==> config.mk <==
export PLATFORM = asap7
export DESIGN_NAME = avalon_crypto_regfile
export DESIGN_NICKNAME = d
export VERILOG_FILES = /design/src/rtl/avalon_crypto_regfile.sv
export SDC_FILE = /design/constraint.sdc
export NUM_CORES = 1
export LEC_CHECK = 0
export ABC_AREA = 1
export BUFFER_PORTS_ARGS = -buffer_cell BUFx2_ASAP7_75t_R
export CORE_ASPECT_RATIO = 1.1
export CORE_MARGIN = 2.5
export CORE_UTILIZATION = 43
export CORNER = WC
export DETAILED_ROUTE_END_ITERATION = 6
export PLACE_DENSITY = 0.7
export REMOVE_ABC_BUFFERS = 1
export SKIP_LAST_GASP = 1
export SLEW_MARGIN = 20
export SYNTH_ARGS = -nofsm -noshare
export SYNTH_HDL_FRONTEND = slang
export SYNTH_SLANG_ARGS = --single-unit
==> constraint.sdc <==
# times in ps, capacitances in fF
create_clock -name CLK -period 995 [get_ports CLK]
set_clock_uncertainty 10 [all_clocks]
set_input_delay 199 -clock CLK [delete_from_list [all_inputs] [get_ports CLK]]
set_output_delay 199 -clock CLK [all_outputs]
set_load 3 [all_outputs]
==> src/rtl/avalon_crypto_regfile.sv <==
// Avalon-MM register file in front of a block-cipher core.
// Holds key and input block, launches the core with a one-cycle start pulse,
// captures the result on the core's done pulse and keeps sticky status,
// a busy-cycle counter and an interrupt line.
//
// Bus handshake: there is no waitrequest. A read or write is accepted in the
// cycle it is presented with AVL_CS high; write data lands on the next posedge
// and read data is returned combinationally in the same cycle.
module avalon_crypto_regfile #(
    parameter int DATA_W  = 32,
    parameter int BLOCK_W = 128,
    parameter int ADDR_W  = 4,
    parameter int TIMEOUT = 0
) (
    input  logic                  CLK,
    input  logic                  RESET,
    input  logic                  AVL_READ,
    input  logic                  AVL_WRITE,
    input  logic                  AVL_CS,
    input  logic [DATA_W/8-1:0]   AVL_BYTE_EN,
    input  logic [ADDR_W-1:0]     AVL_ADDR,
    input  logic [DATA_W-1:0]     AVL_WRITEDATA,
    output logic [DATA_W-1:0]     AVL_READDATA,
    output logic                  CORE_START,
    output logic                  CORE_MODE,
    output logic [BLOCK_W-1:0]    CORE_KEY,
    output logic [BLOCK_W-1:0]    CORE_DIN,
    input  logic [BLOCK_W-1:0]    CORE_DOUT,
    input  logic                  CORE_DONE,
    output logic                  IRQ,
    output logic [DATA_W-1:0]     EXPORT_DATA,
    output logic [1:0]            DBG_STATE
);

    localparam int N        = BLOCK_W / DATA_W;
    localparam int NB       = DATA_W / 8;
    localparam int A_CTRL   = 3 * N;
    localparam int A_STATUS = 3 * N + 1;
    localparam int A_CYCLES = 3 * N + 2;

    typedef enum logic [1:0] {
        S_IDLE  = 2'd0,
        S_START = 2'd1,
        S_RUN   = 2'd2
    } state_t;

    state_t              state_q, state_d;
    logic [DATA_W-1:0]   key_q  [N];
    logic [DATA_W-1:0]   key_d  [N];
    logic [DATA_W-1:0]   din_q  [N];
    logic [DATA_W-1:0]   din_d  [N];
    logic [DATA_W-1:0]   dout_q [N];
    logic [DATA_W-1:0]   dout_d [N];
    logic                mode_q, mode_d;
    logic                irq_en_q, irq_en_d;
    logic                done_q, done_d;
    logic                err_q, err_d;
    logic                tmo_q, tmo_d;
    logic [DATA_W-1:0]   cycles_q, cycles_d;

    logic                wr_en;
    logic                busy;
    logic                w1c;
    logic                done_set, err_set, tmo_set;
    int                  addr_idx;

    assign wr_en    = AVL_WRITE & AVL_CS;
    assign busy     = (state_q != S_IDLE);
    assign addr_idx = int'(AVL_ADDR);
    assign w1c      = wr_en && (addr_idx == A_STATUS) && AVL_BYTE_EN[0];

    // Replace only the byte lanes whose enable is set.
    function automatic logic [DATA_W-1:0] merge_bytes(input logic [DATA_W-1:0] old_w,
                                                      input logic [DATA_W-1:0] new_w,
                                                      input logic [NB-1:0]     be);
        logic [DATA_W-1:0] r;
        r = old_w;
        for (int b = 0; b < NB; b++) begin
            if (be[b]) r[b*8 +: 8] = new_w[b*8 +: 8];
        end
        return r;
    endfunction

    // Next-state: register writes, busy protection, FSM and sticky status.
    always_comb begin
        state_d  = state_q;
        key_d    = key_q;
        din_d    = din_q;
        dout_d   = dout_q;
        mode_d   = mode_q;
        irq_en_d = irq_en_q;
        cycles_d = cycles_q;
        done_set = 1'b0;
        err_set  = 1'b0;
        tmo_set  = 1'b0;

        if (wr_en) begin
            if (busy) begin
                // Configuration is frozen while the core is working.
                if (addr_idx < 2 * N || addr_idx == A_CTRL) err_set = 1'b1;
            end else begin
                for (int i = 0; i < N; i++) begin
                    if (addr_idx == i)     key_d[i] = merge_bytes(key_q[i], AVL_WRITEDATA, AVL_BYTE_EN);
                    if (addr_idx == N + i) din_d[i] = merge_bytes(din_q[i], AVL_WRITEDATA, AVL_BYTE_EN);
                end
                if (addr_idx == A_CTRL && AVL_BYTE_EN[0]) begin
                    mode_d   = AVL_WRITEDATA[1];
                    irq_en_d = AVL_WRITEDATA[2];
                end
            end
        end

        case (state_q)
            S_IDLE: begin
                if (wr_en && addr_idx == A_CTRL && AVL_BYTE_EN[0] && AVL_WRITEDATA[0]) begin
                    state_d  = S_START;
                    cycles_d = '0;
                end
            end
            S_START: begin
                state_d = S_RUN;
            end
            S_RUN: begin
                if (cycles_q != '1) cycles_d = cycles_q + DATA_W'(1);
                if (CORE_DONE) begin
                    for (int i = 0; i < N; i++) begin
                        dout_d[i] = CORE_DOUT[BLOCK_W-1-i*DATA_W -: DATA_W];
                    end
                    done_set = 1'b1;
                    state_d  = S_IDLE;
                end else if (TIMEOUT != 0 && cycles_q == DATA_W'(TIMEOUT - 1)) begin
                    tmo_set = 1'b1;
                    state_d = S_IDLE;
                end
            end
            default: state_d = S_IDLE;
        endcase

        // Sticky bits: a set in the same cycle as a clear wins.
        done_d = (done_q & ~(w1c & AVL_WRITEDATA[1])) | done_set;
        err_d  = (err_q  & ~(w1c & AVL_WRITEDATA[2])) | err_set;
        tmo_d  = (tmo_q  & ~(w1c & AVL_WRITEDATA[3])) | tmo_set;
    end

    // State register with synchronous active-low reset.
    always_ff @(posedge CLK) begin
        if (!RESET) begin
            state_q  <= S_IDLE;
            for (int i = 0; i < N; i++) begin
                key_q[i]  <= '0;
                din_q[i]  <= '0;
                dout_q[i] <= '0;
            end
            mode_q   <= 1'b0;
            irq_en_q <= 1'b0;
            done_q   <= 1'b0;
            err_q    <= 1'b0;
            tmo_q    <= 1'b0;
            cycles_q <= '0;
        end else begin
            state_q  <= state_d;
            key_q    <= key_d;
            din_q    <= din_d;
            dout_q   <= dout_d;
            mode_q   <= mode_d;
            irq_en_q <= irq_en_d;
            done_q   <= done_d;
            err_q    <= err_d;
            tmo_q    <= tmo_d;
            cycles_q <= cycles_d;
        end
    end

    // Combinational read mux; unmapped or idle bus returns zero.
    always_comb begin
        AVL_READDATA = '0;
        if (AVL_READ && AVL_CS) begin
            for (int i = 0; i < N; i++) begin
                if (addr_idx == i)         AVL_READDATA = key_q[i];
                if (addr_idx == N + i)     AVL_READDATA = din_q[i];
                if (addr_idx == 2 * N + i) AVL_READDATA = dout_q[i];
            end
            if (addr_idx == A_CTRL) begin
                AVL_READDATA[1] = mode_q;
                AVL_READDATA[2] = irq_en_q;
            end
            if (addr_idx == A_STATUS) AVL_READDATA[3:0] = {tmo_q, err_q, done_q, busy};
            if (addr_idx == A_CYCLES) AVL_READDATA = cycles_q;
        end
    end

    // Pack key and input words for the core, word 0 in the most significant slot.
    always_comb begin
        CORE_KEY = '0;
        CORE_DIN = '0;
        for (int i = 0; i < N; i++) begin
            CORE_KEY[BLOCK_W-1-i*DATA_W -: DATA_W] = key_q[i];
            CORE_DIN[BLOCK_W-1-i*DATA_W -: DATA_W] = din_q[i];
        end
    end

    assign CORE_START  = (state_q == S_START);
    assign CORE_MODE   = mode_q;
    assign IRQ         = done_q & irq_en_q;
    assign EXPORT_DATA = {key_q[0][DATA_W-1 -: DATA_W/2], key_q[N-1][DATA_W/2-1:0]};
    assign DBG_STATE   = state_q;

endmodule

==> reports/results.txt <==
status: finished clean
crit end category: output pin
footprint of the multi-input gates: 149 sq um
Fillers: 3751
min Tclk post-route: 897 ps
wire per inst: 3.44 um
TritonCTS clock tree: built
vias: 25066
post-CTS setup repair buffer count: 0
Clock Tree Buf Depth: 3
TritonRoute pass-1 iters: 4
GRT Util Overall: 11.6%
flops & latches, synth: 423
CTS buffer count: 26
Hold Crit Start: cycles_q[31]$_SDFFE_PN0P_
max_slew headroom: 21.5%
Via density: 7.93
Clk Latency, worst-skew pair: 141 ps
post-route ant nets: 0
DPL Wire Length: 7870 um
crit path from: AVL_ADDR[3]
CP max-delay cell: AND2x2
CTS Hold Bufs: 0
Most common cell on crit path: BUFx2
fin nets: 3048
FF/Latch Area: 123 sq um
sequential fraction of the synthesis area: 37.6%
worst vdd ir: 1.37 mV
synthesized instance count: 2732
Setup-failing EPs final: 0
RSZ-0062 raised after global routing: no
critical path class: in2out
largest net degree at the start of global routing: 124
Post-Route Hold Slack: 68.7 ps
root buf cell: BUFx8
CP max stage delay: 98 ps
Rows: 106
CP Data Required Time: 786 ps
Reg2Reg Setup Slack: 346 ps
Die H: 34.0 um
clock slew at reported path FFs: 23 ps
WL M4: 1550 um
P_leak: 5340 nW
synth warn: 1
Power Density: 2220 nW/um^2
share of cells above drive strength 1: 42.2%
Layout area overhead: 8.51%
antenna diode count: 0
vias in the first global route: 22131
Worst-Margin Slew: 251 ps
RD Place Congestion: 0.595
fin. max-slew vios: 0
final WL: 10900 um
# resized after CTS: 0
Final Hold Viols: 0
port bufs: 498
M2 wire length: 3730 um
H-tree levels: 1
first-pass GRT wire length: 14900 um
number of max-cap violations: 0
Top Ports: 499
FF-to-FF Start: DBG_STATE[1]$_SDFFE_PN0P_
worst-path maximum fanout: 14
Tcrit/Tclk final: 90.2%
startpoint types: input port
clock net sink count: 423
Worst Hold Class: reg2reg
Die X: 31.3 um
initial DRC count: 512
Crit path max-delay family: simple AND/OR/NAND/NOR gates
syn avg cell area: 0.120 sq um
pre-CTS setup slack: 101 ps
CORE AREA: 753 sq um
DRC Markers: 0
Yosys cell types: 40
Syn Std Cell Area: 328 sq um
CP cell instances: BUFx2 -> NOR2x2 -> AND2x2 -> BUFx2 -> AOI22x1 -> AND3x1 -> AND4x1 -> AOI21x1 -> BUFx2
initial cell density of the core: 43.6%
fmax: 1110 MHz
grt ovf: 0
Final WS setup: 97.9 ps
Buf/Inv on CP: 3
die area: 1060 sq um
WP data arrival: 688 ps
M3 Routed Length: 4980 um
-- cells in the mapped netlist, drive strengths merged --
cell	number	share of area [%]
AND2	35	0.95
AND3	62	1.7
AND4	12	0.37
AND5	17	0.60
AO21	36	0.96
AO22	7	0.28
AO221	21	0.93
AO32	26	0.92
AOI21	78	2.8
AOI211	4	0.21
AOI22	58	2.6
AOI221	14	0.87
BUF	448	11
DFFHQN	423	38
INV	450	6.1
NAND2	389	11
NAND3	8	0.43
NOR2	89	2.6
NOR3	7	0.34
OA21	266	8.3
OA211	259	9.2
OAI21	10	0.36
OR2	1	0.027
OR3	11	0.29
OR4	1	0.031
-- layout make-up --
class                           count  area share [%]
Inverter                          450            5.61
Clock buffer                       45            3.26
Clock inverter                      3          0.0696
Multi-Input combinational cell   1411            41.9
Timing Repair Buffer              562            12.3
Sequential cell                   423            34.6
Tap cell                          266            2.18
-- worst paths after layout --
path                                                  end  depth (start not counted)
worst min register to register  cycles_q[31]$_SDFFE_PN0P_                          1
worst max-delay path                      AVL_READDATA[2]                          9
worst max register to register    dout_q[72]$_SDFFE_PN0P_                          8
worst min-delay path            cycles_q[31]$_SDFFE_PN0P_                          1
-- through the flow --
step                      utilization [%]  std cells  power, mW  setup TNS, ps  area (sq um)
after floorplan                         -       2284      0.437         -66736           292
after global placement               45.3       3089      0.467              0           341
after detailed placement             45.5       3104      0.467              0           343
after CTS                            47.1       3152      0.792              0           354
after global routing                 47.3       3160      0.807              0           356
final                                47.3       3160      0.792              0           356
-- logic make-up after synthesis --
family,after synthesis,share of synthesized area (%)
DFF,423,37.6
AOI/OAI and AO/OA,779,27.4
and+or+nand+nor,632,18.1
buffers and inverters,898,16.9
-- where the power goes --
part,internal [mW],switching (mW)
registers,0.400,0.00135
clock network,0.192,0.145
logic,0.0161,0.0322
-- flip-flops by register name (all words and copies together) (netlist names) --
signal	flops
CORE_KEY	128
DBG_STATE	2
done_q	1
irq_en_q	1
err_q	1
tmo_q	1
cycles_q	32
CORE_DIN	128
CORE_MODE	1
dout_q	128
-- worst register-to-register path, stage by stage, from the launching register on --
cell	delay, ps
DFFHQNx1	144
INVx2	59
AND3x1	67
BUFx5	63
BUFx16f	78
BUFx3	68
BUFx12f	45
OA21x2	57
OA21x2	32
-- cells in the final DEF (no fill, tap or decap), types with 2 or more instances in the layout --
| cell | n |
|---|---|
| BUFx16f | 26 |
| NAND2x2 | 23 |
| BUFx3 | 8 |
| OR3x1 | 11 |
| AOI21x1 | 78 |
| BUFx5 | 5 |
| AND5x1 | 17 |
| AOI22x1 | 58 |
| DFFHQNx1 | 423 |
| AOI221x1 | 14 |
| INVx2 | 6 |
| AO32x1 | 26 |
| AND4x1 | 12 |
| AO22x1 | 7 |
| BUFx12f | 2 |
| AO21x1 | 35 |
| AND3x1 | 60 |
| NOR2x1 | 77 |
| BUFx10 | 6 |
| AOI211x1 | 4 |
| NOR2x2 | 12 |
| AO221x1 | 21 |
| BUFx4f | 15 |
| INVx4 | 2 |
| INVx3 | 3 |
| OAI21x1 | 10 |
| BUFx2 | 523 |
| AND2x2 | 34 |
| OA211x2 | 259 |
| NAND2x1 | 366 |
| BUFx6f | 15 |
| NOR3x1 | 7 |
| NAND3x1 | 7 |
| OA21x2 | 266 |
| BUFx24 | 3 |
| BUFx8 | 4 |
| INVx1 | 440 |
-- routing by layer --
| layer | up-vias | part of all wire, % | track usage, % |
|---|---|---|---|
| M1 | 8993 | - | - |
| M2 | 13533 | 34 | 24.9 |
| M3 | 2117 | 46 | 22.9 |
| M4 | 413 | 14 | 5.03 |
| M5 | 8 | 5.6 | 3.77 |
| M6 | 2 | 0.0092 | 0 |
| M7 | - | 0.018 | 0 |
Note: power is estimated with default switching activity, not from simulation.
